==> src/rtl/pe_mw.sv <==
// pe_mw: weight-stationary systolic PE holding a bank of WGT_DEPTH weights
// that are loaded over a daisy-chained ID bus and fed to a 3-stage MAC pipeline.
//
// Ports:
//   clk, rst        clock; asynchronous active-low reset
//   i_signed        1 = signed arithmetic (change only while the pipeline is idle)
//   i_clr           synchronous clear of load/pop indices, weight count and full flag
//   i_load_*        load bus in: valid, target ID, weight value
//   o_load_*        load bus out: registered copy; words consumed here are not forwarded
//   o_wgt_full      all WGT_DEPTH weights loaded since the last reset or clear
//   i_pop_vld       MAC valid; advances the pop index
//   o_pop_vld       i_pop_vld delayed 3 cycles, aligned with o_down_data
//   i_up_data       partial sum from the PE above
//   i_left_data     activation from the PE to the left
//   o_right_data    activation to the right, 1-cycle skew
//   o_down_data     partial sum to the PE below, 3-cycle latency
module pe_mw #(
  parameter int ID_VAL         = 0,
  parameter int ID_WIDTH       = 6,
  parameter int IN_DATA_WIDTH  = 8,
  parameter int OUT_DATA_WIDTH = 24,
  parameter int WGT_DEPTH      = 4,
  parameter int SAT_EN         = 1
) (
  input  logic                      clk,
  input  logic                      rst,
  input  logic                      i_signed,
  input  logic                      i_clr,
  input  logic                      i_load_vld,
  input  logic [ID_WIDTH-1:0]       i_load_id,
  input  logic [IN_DATA_WIDTH-1:0]  i_load_data,
  output logic                      o_load_vld,
  output logic [ID_WIDTH-1:0]       o_load_id,
  output logic [IN_DATA_WIDTH-1:0]  o_load_data,
  output logic                      o_wgt_full,
  input  logic                      i_pop_vld,
  output logic                      o_pop_vld,
  input  logic [OUT_DATA_WIDTH-1:0] i_up_data,
  input  logic [IN_DATA_WIDTH-1:0]  i_left_data,
  output logic [IN_DATA_WIDTH-1:0]  o_right_data,
  output logic [OUT_DATA_WIDTH-1:0] o_down_data
);

  localparam int IW = IN_DATA_WIDTH;
  localparam int OW = OUT_DATA_WIDTH;
  localparam int PW = 2 * IW;
  localparam int SW = OW + 1;
  localparam int AW = (WGT_DEPTH > 1) ? $clog2(WGT_DEPTH) : 1;
  localparam int CW = $clog2(WGT_DEPTH + 1);

  localparam logic [ID_WIDTH-1:0] MY_ID = ID_WIDTH'(ID_VAL);
  localparam logic [CW-1:0] LAST_CNT = CW'(WGT_DEPTH - 1);

  // ---------------------------------------------------------------
  // Load side
  // ---------------------------------------------------------------
  logic [IW-1:0] wgt_q [WGT_DEPTH];

  logic [AW-1:0] load_idx_q, load_idx_d;
  logic [AW-1:0] pop_idx_q, pop_idx_d;
  logic [CW-1:0] cnt_q, cnt_d;
  logic          full_q, full_d;

  logic                lvld_q, lvld_d;
  logic [ID_WIDTH-1:0] lid_q;
  logic [IW-1:0]       ldata_q;

  logic take;
  logic hit;

  // take: the word is addressed to us and we still have room.
  // A clear cancels the write but the word is still consumed.
  assign take = i_load_vld & (i_load_id == MY_ID) & ~full_q;
  assign hit  = take & ~i_clr;

  always_comb begin
    load_idx_d = load_idx_q;
    pop_idx_d  = pop_idx_q;
    cnt_d      = cnt_q;
    full_d     = full_q;
    lvld_d     = i_load_vld & ~take;
    if (i_clr) begin
      load_idx_d = '0;
      pop_idx_d  = '0;
      cnt_d      = '0;
      full_d     = 1'b0;
    end else begin
      if (hit) begin
        // power-of-2 depth: natural overflow wraps the index
        load_idx_d = load_idx_q + AW'(1);
        cnt_d      = cnt_q + CW'(1);
        if (cnt_q == LAST_CNT) begin
          full_d = 1'b1;
        end
      end
      if (i_pop_vld) begin
        pop_idx_d = pop_idx_q + AW'(1);
      end
    end
  end

  always_ff @(posedge clk or negedge rst) begin
    if (!rst) begin
      load_idx_q <= '0;
      pop_idx_q  <= '0;
      cnt_q      <= '0;
      full_q     <= 1'b0;
      lvld_q     <= 1'b0;
      lid_q      <= '0;
      ldata_q    <= '0;
    end else begin
      load_idx_q <= load_idx_d;
      pop_idx_q  <= pop_idx_d;
      cnt_q      <= cnt_d;
      full_q     <= full_d;
      lvld_q     <= lvld_d;
      lid_q      <= i_load_id;
      ldata_q    <= i_load_data;
    end
  end

  // Weight bank is intentionally not reset.
  always_ff @(posedge clk) begin
    if (hit) begin
      wgt_q[load_idx_q] <= i_load_data;
    end
  end

  assign o_load_vld  = lvld_q;
  assign o_load_id   = lid_q;
  assign o_load_data = ldata_q;
  assign o_wgt_full  = full_q;

  // ---------------------------------------------------------------
  // MAC pipeline
  // ---------------------------------------------------------------
  logic [OW-1:0] s1_up_q;
  logic [IW-1:0] s1_left_q;
  logic [IW-1:0] s1_wgt_q;
  logic          s1_vld_q;

  logic [SW-1:0] s2_sum_q, s2_sum_d;
  logic          s2_vld_q;

  logic [OW-1:0] s3_out_q, s3_out_d;
  logic          s3_vld_q;

  logic [IW-1:0] right_q;

  logic signed [PW-1:0] prod_s;
  logic        [PW-1:0] prod_u;
  logic        [SW-1:0] prod_x;
  logic        [SW-1:0] up_x;

  assign prod_s = $signed(s1_left_q) * $signed(s1_wgt_q);
  assign prod_u = s1_left_q * s1_wgt_q;

  always_comb begin
    prod_x = {{(SW-PW){1'b0}}, prod_u};
    up_x   = {1'b0, s1_up_q};
    if (i_signed) begin
      prod_x = {{(SW-PW){prod_s[PW-1]}}, prod_s};
      up_x   = {s1_up_q[OW-1], s1_up_q};
    end
    s2_sum_d = prod_x + up_x;
  end

  localparam logic [OW-1:0] S_MAX = {1'b0, {(OW-1){1'b1}}};
  localparam logic [OW-1:0] S_MIN = {1'b1, {(OW-1){1'b0}}};
  localparam logic [OW-1:0] U_MAX = {OW{1'b1}};

  always_comb begin
    s3_out_d = s2_sum_q[OW-1:0];
    if (SAT_EN != 0) begin
      if (i_signed) begin
        // top two bits disagree => result left the OW-bit signed range
        if (s2_sum_q[SW-1] != s2_sum_q[SW-2]) begin
          s3_out_d = s2_sum_q[SW-1] ? S_MIN : S_MAX;
        end
      end else if (s2_sum_q[SW-1]) begin
        s3_out_d = U_MAX;
      end
    end
  end

  always_ff @(posedge clk or negedge rst) begin
    if (!rst) begin
      s1_up_q   <= '0;
      s1_left_q <= '0;
      s1_wgt_q  <= '0;
      s1_vld_q  <= 1'b0;
      s2_sum_q  <= '0;
      s2_vld_q  <= 1'b0;
      s3_out_q  <= '0;
      s3_vld_q  <= 1'b0;
      right_q   <= '0;
    end else begin
      s1_up_q   <= i_up_data;
      s1_left_q <= i_left_data;
      s1_wgt_q  <= wgt_q[pop_idx_q];
      s1_vld_q  <= i_pop_vld;
      s2_sum_q  <= s2_sum_d;
      s2_vld_q  <= s1_vld_q;
      s3_out_q  <= s3_out_d;
      s3_vld_q  <= s2_vld_q;
      right_q   <= i_left_data;
    end
  end

  assign o_pop_vld    = s3_vld_q;
  assign o_down_data  = s3_out_q;
  assign o_right_data = right_q;

endmodule

==> config.mk <==
export PLATFORM = asap7
export DESIGN_NAME = pe_mw
export DESIGN_NICKNAME = d
export VERILOG_FILES = /design/src/rtl/pe_mw.sv
export SDC_FILE = /design/constraint.sdc
export NUM_CORES = 1
export LEC_CHECK = 0
export BUFFER_PORTS_ARGS = -buffer_cell BUFx2_ASAP7_75t_R
export CAP_MARGIN = 20
export CORE_ASPECT_RATIO = 0.5
export CORE_MARGIN = 0.75
export CORE_UTILIZATION = 61
export CORNER = TC
export DETAILED_ROUTE_END_ITERATION = 16
export PLACE_DENSITY = 0.9
export SYNTH_ARGS = -nofsm -noshare
export SYNTH_HDL_FRONTEND = slang
export SYNTH_SLANG_ARGS = --single-unit
==> constraint.sdc <==
# times in ps, capacitances in fF
create_clock -name clk -period 1110 [get_ports clk]
set_clock_uncertainty 5 [all_clocks]
set_input_delay 111 -clock clk [delete_from_list [all_inputs] [get_ports clk]]
set_output_delay 111 -clock clk [all_outputs]
set_load 1 [all_outputs]
==> impl_metrics.tcl, run 1 <==
set metrics [dict create \
    status "completed" \
    post_drt_wl_per_cell_um 1.86 \
    ctsResizeCount 0 \
    track_usage_pct 10.8 \
    hold_violations 0 \
    yosysSeqAreaShare_pct 34.0 \
    cts-root-buf "BUFx8" \
    timing.rr.end "s2_sum_q[19]" \
    gp_congestion 0.594 \
    r2r_setup_slack_ps 119 \
    yosys.cell_types.count 47 \
    final_antenna_net_count 0 \
    h-tree-depth 4 \
    vias 9909 \
    clkTransAtPathRegs_ps 12 \
    post-dp-hpwl_um 2090 \
    pin_count 101 \
    numCtsBuffers 17 \
    row_count 41 \
    ys_ff_latch 147 \
    drc_errors 0 \
    maxCapViolCount 0 \
    grt_max_degree 67 \
    drt-total-wl_um 2610 \
    drv_slew 0 \
    synth_area_sq_um 155 \
    synthArstFlopShare_pct 78.2 \
    setup_tns_ps 0 \
    rsz0062_at_grt "no" \
    reg2reg_depth 21 \
    viasPerCell 7.06 \
    ctsHoldBuffers 0 \
    drive_above_1_share_pct 36.6 \
    max_freq_ghz 1.01 \
    tightestPinTransition_ps 207 \
    start_util_pct 62.4 \
    first_iter_violations 300 \
    wl_m4_um 233 \
    grt_remaining_overflow 0 \
    yosys_warnings 1 \
    worst-path-max-fanout 20 \
    die_area_sq_um 308 \
    syn_avg_cell_area_sq_um 0.138 \
    critical_path_class "reg2reg" \
    hold_depth 1 \
    timing.final.crit_share_pct 89.2 \
    maxSlewHeadroom_pct 35.2 \
    holdPathEnd "o_right_data[6]" \
    grt_pass1_vias 9473 \
    areaGrowthSynthToFinish_pct 11.7 \
    clk_path_buf_depth 2 \
    end_kind "register" \
    syn_inst 1124 \
    r2r_start "o_right_data[6]" \
    m2Wirelength_um 859 \
    setup_violations 0 \
    worstHoldStart "i_left_data[6]" \
    die_w_um 24.1 \
    synthFlopType "DFFASRHQNx1" \
    min_path_type "in2reg" \
    port_buffers 100 \
    die_h_um 12.8 \
    cts_setup_buffers 0 \
    grt_pass1_wl_um 4350 \
    core_area_sq_um 249 \
    required_ps 1162 \
    cp-start-kind "register" \
    arrival_ps 1042 \
    nets 1422 \
    cts_tree "built" \
    wl_m3_um 1430 \
    clock_sinks 147 \
    insertion_delay_ps 83 \
    nFillCells 1118 \
    min_period_ps 991 \
    dr.pass1.iters 4 \
    antenna_cells 0 \
]
==> cells in the mapped netlist, types with 2 or more instances <==
cell         instances  share of area [%]
BUFx3                3               0.17
XNOR2x2             90                9.3
AO21x2               2               0.13
AOI22x1              3               0.28
OR3x1               24                1.4
OA21x2              47                3.1
AO22x1               2               0.17
AND3x1              20                1.1
OAI22x1              2               0.19
AND4x1               7               0.46
AO221x1             10               0.94
OAI21x1             11               0.83
OA22x2               6               0.56
OR5x1                2               0.15
NOR3x1               3               0.31
AO211x2              4               0.60
AND5x1               2               0.15
OA211x2             41                3.1
AOI211x1             2               0.23
BUFx6f               3               0.28
AO31x2               4               0.60
FAx1                62                8.1
OR4x1               13               0.85
INVx1              186                5.2
OR2x2               35                2.0
BUFx2               46                2.2
XOR2x2              35                3.6
DFFASRHQNx1        115                 28
AOI21x1              6               0.45
DFFHQNx1            32                6.0
AO21x1              62                3.5
NOR2x1              85                4.8
NAND2x1             60                3.4
XNOR2x1              9                1.0
AND2x2              36                2.0
OA31x2               3               0.42
MAJx2               40                3.4
NAND3x1              2               0.21
==> placed cells by master, fill, tap and decap left out, types with 6 or more instances in the layout <==
cell | netlist | layout
AOI21x1 | 6 | 6
NOR2x1 | 85 | 85
FAx1 | 62 | 62
XOR2x2 | 35 | 35
MAJx2 | 40 | 40
OAI21x1 | 11 | 11
AND2x2 | 36 | 36
INVx1 | 186 | 186
BUFx2 | 46 | 102
BUFx16f | 0 | 16
XNOR2x1 | 9 | 9
NAND2x1 | 60 | 60
TIEHIx1 | 1 | 115
OA21x2 | 47 | 47
OR2x2 | 35 | 35
OR3x1 | 24 | 24
OA22x2 | 6 | 6
DFFASRHQNx1 | 115 | 115
XNOR2x2 | 90 | 90
DFFHQNx1 | 32 | 32
OR4x1 | 13 | 13
AND3x1 | 20 | 20
AND4x1 | 7 | 7
AO221x1 | 10 | 10
AO21x1 | 62 | 62
OA211x2 | 41 | 41
==> how the worst max path moves through the flow <==
stage                          startpoint           end  slack (ps)
after floorplan               s1_wgt_q[2]  s2_sum_q[20]         205
after global placement        s1_wgt_q[2]  s2_sum_q[21]         151
after detailed placement      s1_wgt_q[1]  s2_sum_q[19]         130
after CTS                     s1_wgt_q[1]  s2_sum_q[19]         134
after global routing      o_right_data[6]  s2_sum_q[19]          99
final                     o_right_data[6]  s2_sum_q[19]         119
==> cells by family after synthesis <==
logic type | synth area share (%)
xor gates and xnor gates | 14.0
DFF | 34.0
and+or+nand+nor | 16.9
adders and majority gates | 11.5
AOI/OAI and AO/OA | 15.6
other | 0.0281
buffers and inverters | 7.88
==> critical path, cell delays in order, from the launching register on <==
cell,delay [ps]
DFFASRHQNx1,108
NOR2x1,43
INVx1,26
FAx1,76
XOR2x2,51
XNOR2x2,39
MAJx2,33
FAx1,116
OR2x2,50
AO211x2,25
AO21x1,19
AO22x1,29
AO21x1,22
AO221x1,29
OA211x2,72
NAND3x1,38
OA31x2,34
OA222x2,34
OA21x2,31
AND4x1,33
AO21x2,20
XNOR2x1,21
==> per-layer routing <==
layer	track usage (%)	part of all wire, %	up-vias
M7	0	0	-
M6	0	0	0
M5	3.72	3.4	0
M4	2.83	8.9	109
M3	23.6	55	589
M2	22.5	33	5497
M1	-	-	3714
==> registers in the layout, indices dropped and copies added, names as in the netlist, 2 cells and up <==
register	count
pop_idx_q	2
s1_wgt_q	8
o_right_data	8
o_load_id	6
wgt_q	32
s2_sum_q	25
s1_up_q	24
o_load_data	8
load_idx_q	2
o_down_data	24
cnt_q	3
==> stage by stage <==
step           hold slack [ps]  setup WS (ps)  area, sq um  util, %  std cells
2_1_floorplan             41.6            205          160        -       1238
3_3_place_gp              41.7            151          166     66.7       1371
3_5_place_dp              42.2            130          166     66.7       1371
4_1_cts                   24.9            134          174     69.7       1403
5_1_grt                   21.9           99.2          174     69.7       1403
6_report                  25.7            119          174     69.7       1403
==> area by class of cell <==
class	count	area, sq um	share of cell area [%]
multi-input cells	737	90.2	51.9
flip-flops and latches	147	52.9	30.5
inverters	187	8.19	4.72
repair buffers	103	7.57	4.36
clock buffers	27	6.93	3.99
tie cells	115	5.03	2.90
well taps	82	2.39	1.38
clock inverters	5	0.423	0.243
Power of run 1 is left out: the tool's default activity adds up to more than one toggle a clock period on the data nets, which glitch-free logic cannot reach.
==> run 2: changes to the inputs <==
--- a/config.mk
+++ b/config.mk
@@ -7,12 +7,14 @@
 export LEC_CHECK = 0
 export BUFFER_PORTS_ARGS = -buffer_cell BUFx2_ASAP7_75t_R
 export CAP_MARGIN = 20
+export CELL_PAD_IN_SITES_DETAIL_PLACEMENT = 0
+export CELL_PAD_IN_SITES_GLOBAL_PLACEMENT = 1
 export CORE_ASPECT_RATIO = 0.5
 export CORE_MARGIN = 0.75
-export CORE_UTILIZATION = 61
+export CORE_UTILIZATION = 49
 export CORNER = TC
 export DETAILED_ROUTE_END_ITERATION = 16
-export PLACE_DENSITY = 0.9
+export PLACE_DENSITY = 0.89
 export SYNTH_ARGS = -nofsm -noshare
 export SYNTH_HDL_FRONTEND = slang
 export SYNTH_SLANG_ARGS = --single-unit
==> impl_metrics.tcl, run 2 (same netlist as run 1, synthesis figures left out) <==
set metrics [dict create \
    cts-root-buf "BUFx8" \
    antenna_cells 0 \
    gp_congestion 0.566 \
    clock_sinks 147 \
    critical_path_class "reg2reg" \
    dr.pass1.iters 4 \
    nFillCells 1581 \
    crit_buf_inv 0 \
    hold_depth 1 \
    critPathSlowestCell "FAx1" \
    min_path_type "in2reg" \
    first_iter_violations 280 \
    r2r_setup_slack_ps 133 \
    track_usage_pct 9.00 \
    drc_errors 0 \
    max_freq_ghz 1.02 \
    die_area_sq_um 376 \
    viasPerCell 6.78 \
    reg2reg_depth 21 \
    maxSlewHeadroom_pct 40.4 \
    grt_max_degree 66 \
    ctsResizeCount 0 \
    dp.cells 1406 \
    core_area_sq_um 313 \
    die_h_um 14.1 \
    clk_path_buf_depth 2 \
    wl_m4_um 175 \
    end_kind "register" \
    grt_pass1_wl_um 4370 \
    areaGrowthSynthToFinish_pct 12.9 \
    nets 1423 \
    h-tree-depth 4 \
    m2Wirelength_um 1010 \
    path_depth 21 \
    largest-register "wgt_q" \
    layout_commonest_cell "INVx1" \
    ctsHoldBuffers 0 \
    cpPeakStageDelay_ps 114 \
    cts_tree "built" \
    arrival_ps 1030 \
    wl_m3_um 1330 \
    grt_remaining_overflow 0 \
    start_util_pct 49.7 \
    numCtsBuffers 17 \
    die_w_um 26.7 \
    required_ps 1163 \
    tightestPinTransition_ps 191 \
    insertion_delay_ps 86 \
    grt_pass1_vias 9235 \
    drt-total-wl_um 2620 \
    final_cell_mix "INVx1 (186), DFFASRHQNx1 (115), TIEHIx1 (115)" \
    timing.final.crit_share_pct 88.0 \
    rsz0062_at_grt "no" \
    min_period_ps 977 \
    setup_tns_ps 0 \
    vias 9751 \
    drv_slew 0 \
    post-dp-hpwl_um 2090 \
    cp_cell_sequence "OR2x2 -> FAx1 -> XOR2x2 -> XNOR2x2 -> XNOR2x2 -> MAJx2 -> FAx1 -> OR2x2 -> AO211x2 -> AO21x1 -> AO22x1 -> AO21x1 -> AO221x1 -> OA211x2 -> NAND3x1 -> OA31x2 -> OA222x2 -> OA21x2 -> AND4x1 -> AO21x2 -> XNOR2x1" \
    maxCapViolCount 0 \
    row_count 46 \
    post_drt_wl_per_cell_um 1.82 \
    largest_reg_flops 32 \
    worst-path-max-fanout 20 \
    final_antenna_net_count 0 \
    fin_cells 1438 \
    port_buffers 100 \
    status "completed" \
    critical_path.top_delay_family "compound AO/OA/AOI/OAI gates" \
    clkTransAtPathRegs_ps 14 \
    cp-start-kind "register" \
    top_regs "wgt_q x32, s2_sum_q x25" \
    hold_violations 0 \
    setup_violations 0 \
    cts_setup_buffers 0 \
    pin_count 101 \
    drive_above_1_share_pct 36.7 \
]
[run 2: stage by stage]
step	area, sq um	worst slack (ps)	utilization [%]	hold WS, ps
6_report	175	133	56.1	20.8
3_3_place_gp	167	148	53.6	42.1
5_1_grt	175	96.3	56.1	17.9
4_1_cts	175	127	56.1	17.5
3_5_place_dp	167	135	53.6	42.0
2_1_floorplan	160	205	-	41.6
[run 2: area by class of cell]
class | instances | area (sq um) | area share [%]
multi-input cells | 737 | 90.2 | 51.4
flip-flops and latches | 147 | 52.9 | 30.2
inverters | 187 | 8.19 | 4.67
repair buffers | 104 | 7.65 | 4.36
clock buffers | 17 | 5.31 | 3.02
tie cells | 115 | 5.03 | 2.87
well taps | 116 | 3.38 | 1.93
clock inverters | 15 | 2.74 | 1.56
[run 2: final timing paths]
kind | startpoint | endpoint
worst max register to register | s1_wgt_q[2] | s2_sum_q[19]
min in group asynchronous | rst | o_load_data[3]
worst max-delay path | s1_wgt_q[2] | s2_sum_q[19]
worst min register to register | s1_vld_q | s2_vld_q
max in group asynchronous | rst | o_down_data[13]
worst min-delay path | i_up_data[7] | s1_up_q[7]
[run 2: routing by layer]
layer,vias up,global-route usage [%],part of all wire [%]
M4,104,2.32,6.7
M5,0,3.00,3.7
M7,-,0,0
M1,3714,-,-
M2,5499,19.9,39
M3,434,18.7,51
M6,0,0,0
Power of run 2 is left out for the same reason.
==> run 3: changes to the inputs <==
==> config.mk (replaced) <==
export PLATFORM = asap7
export DESIGN_NAME = pe_mw
export DESIGN_NICKNAME = d
export VERILOG_FILES = /design/src/rtl/pe_mw.sv
export SDC_FILE = /design/constraint.sdc
export NUM_CORES = 1
export LEC_CHECK = 0
export CAP_MARGIN = 20
export CELL_PAD_IN_SITES_DETAIL_PLACEMENT = 0
export CELL_PAD_IN_SITES_GLOBAL_PLACEMENT = 1
export CORE_ASPECT_RATIO = 0.5
export CORE_MARGIN = 0.75
export CORE_UTILIZATION = 52
export CORNER = TC
export DETAILED_ROUTE_END_ITERATION = 16
export DONT_BUFFER_PORTS = 1
export PLACE_DENSITY = 0.9
export SYNTH_ARGS = -nofsm -noshare
export SYNTH_HDL_FRONTEND = slang
export SYNTH_SLANG_ARGS = --single-unit
==> constraint.sdc (replaced) <==
# times in ps, capacitances in fF
create_clock -name clk -period 1040 [get_ports clk]
set_clock_uncertainty 5 [all_clocks]
set_input_delay 104 -clock clk [delete_from_list [all_inputs] [get_ports clk]]
set_output_delay 104 -clock clk [all_outputs]
set_load 1 [all_outputs]
==> impl_metrics.tcl, run 3 (same netlist as run 1, synthesis figures left out) <==
set metrics [dict create \
    reg2reg_depth 23 \
    port_buffers 0 \
    die_h_um 13.7 \
    timing.rr.end "s2_sum_q[20]" \
    arrival_ps 1021 \
    clkTransAtPathRegs_ps 13 \
    worst-path-max-fanout 14 \
    drv_slew 0 \
    worstHoldStart "i_load_id[0]" \
    die_area_sq_um 356 \
    drc_errors 0 \
    viasPerCell 7.09 \
    grt_remaining_overflow 0 \
    dp_slack_ps 74.4 \
    min_period_ps 969 \
    post_drt_wl_per_cell_um 1.97 \
    r2r_setup_slack_ps 71 \
    required_ps 1092 \
    track_usage_pct 9.45 \
    clock_sinks 147 \
    end_kind "register" \
    layout_commonest_cell "INVx1" \
    status "completed" \
    dr.pass1.iters 4 \
    cts_tree "built" \
    timing.final.crit_share_pct 93.1 \
    min_path_type "in2reg" \
    cp_common_cell "FAx1" \
    critPathSlowestCell "DFFASRHQNx1" \
    cts-root-buf "BUFx8" \
    final_antenna_net_count 0 \
    critical_path_class "reg2reg" \
    tightestPinTransition_ps 218 \
    antenna_cells 0 \
    cpPeakStageDelay_ps 109 \
    first_iter_violations 263 \
    core_area_sq_um 297 \
    cp-start-kind "register" \
    crit_buf_inv 4 \
    rsz0062_at_grt "no" \
    top_regs "wgt_q x32, s2_sum_q x25" \
    hold_violations 0 \
    insertion_delay_ps 81 \
    finalWorstSetupSlack_ps 71.3 \
    hold_ws_ps 3.88 \
    holdPathEnd "o_load_id[0]" \
    pin_count 101 \
    largest-register "wgt_q" \
    maxCapViolCount 0 \
    drt-total-wl_um 2660 \
    grt_pass1_wl_um 4370 \
    post-dp-hpwl_um 2060 \
    gp_congestion 0.581 \
    die_w_um 26.0 \
    maxSlewHeadroom_pct 31.9 \
    h-tree-depth 4 \
    nets 1362 \
    setup_tns_ps 0 \
    numCtsBuffers 17 \
    post-route-util_pct 57.2 \
    hold_depth 0 \
    final_cell_mix "INVx1 (186), DFFASRHQNx1 (115), TIEHIx1 (115)" \
    largest_reg_flops 32 \
    critical_path.top_delay_family "adder cells" \
    clk_path_buf_depth 2 \
    cp_cell_sequence "OR4x1 -> INVx1 -> FAx1 -> XOR2x2 -> FAx1 -> FAx1 -> INVx1 -> FAx1 -> FAx1 -> FAx1 -> INVx1 -> FAx1 -> INVx1 -> AO21x1 -> AO221x1 -> AND2x2 -> OA31x2 -> MAJx2 -> MAJx2 -> OA31x2 -> OR5x1 -> OA21x2 -> XOR2x1" \
    grt_pass1_vias 9054 \
    drive_above_1_share_pct 33.6 \
    areaGrowthSynthToFinish_pct 9.15 \
    setup_violations 0 \
    vias 9577 \
    start_util_pct 52.4 \
    max_freq_ghz 1.03 \
    cts_setup_buffers 0 \
    r2r_start "s1_wgt_q[2]" \
    row_count 45 \
    grt_max_degree 82 \
]
## run 3: changes by cell type in the layout (fill, tap and decap cells not counted)
cell	delta
INVx8	-1
BUFx8	+1
BUFx2	-67
INVx3	+1
CKINVDCx5p33	-3
INVx4	+3
INVx6	+1
INVx5	-2
BUFx3	+6
## run 3: worst max path at each step
stage / from / endpoint / slack, ps / cells after the start
floorplan: s1_wgt_q[2] / s2_sum_q[20] / 135 / 24
global placement: s1_wgt_q[2] / s2_sum_q[20] / 91 / 23
detailed placement: s1_wgt_q[2] / s2_sum_q[20] / 74 / 23
CTS: s1_wgt_q[2] / s2_sum_q[20] / 75 / 23
global route: s1_wgt_q[2] / s2_sum_q[20] / 39 / 22
finish: s1_wgt_q[2] / s2_sum_q[20] / 71 / 23
## run 3: layout make-up
type	count	area (sq um)
sequential	147	52.9
tap	90	2.62
clock buffer	18	5.48
multi-input combinational	737	90.2
inverter	187	8.19
tie	115	5.03
fill	1521	127
timing repair buffer	43	3.30
clock inverter	14	1.88
## run 3: timing repair
action                                 in CTS  in global routing
gates resized for setup                     0                  0
hold buffers                               20                 12
endpoints found under the hold margin      31                 12
## run 3: metrics by stage
step,instances,area (sq um)
2_1_floorplan,1238,160
3_3_place_gp,1287,160
3_5_place_dp,1287,160
4_1_cts,1339,169
5_1_grt,1351,170
6_report,1351,170
## run 3: per-layer routing
metal  GRT usage (%)  routed length (um)
M7                 0                   0
M4              2.58                 211
M2              21.0                 962
M6                 0                   0
M5              3.03                  84
M3              19.5                1400
Power of run 3 is left out for the same reason.
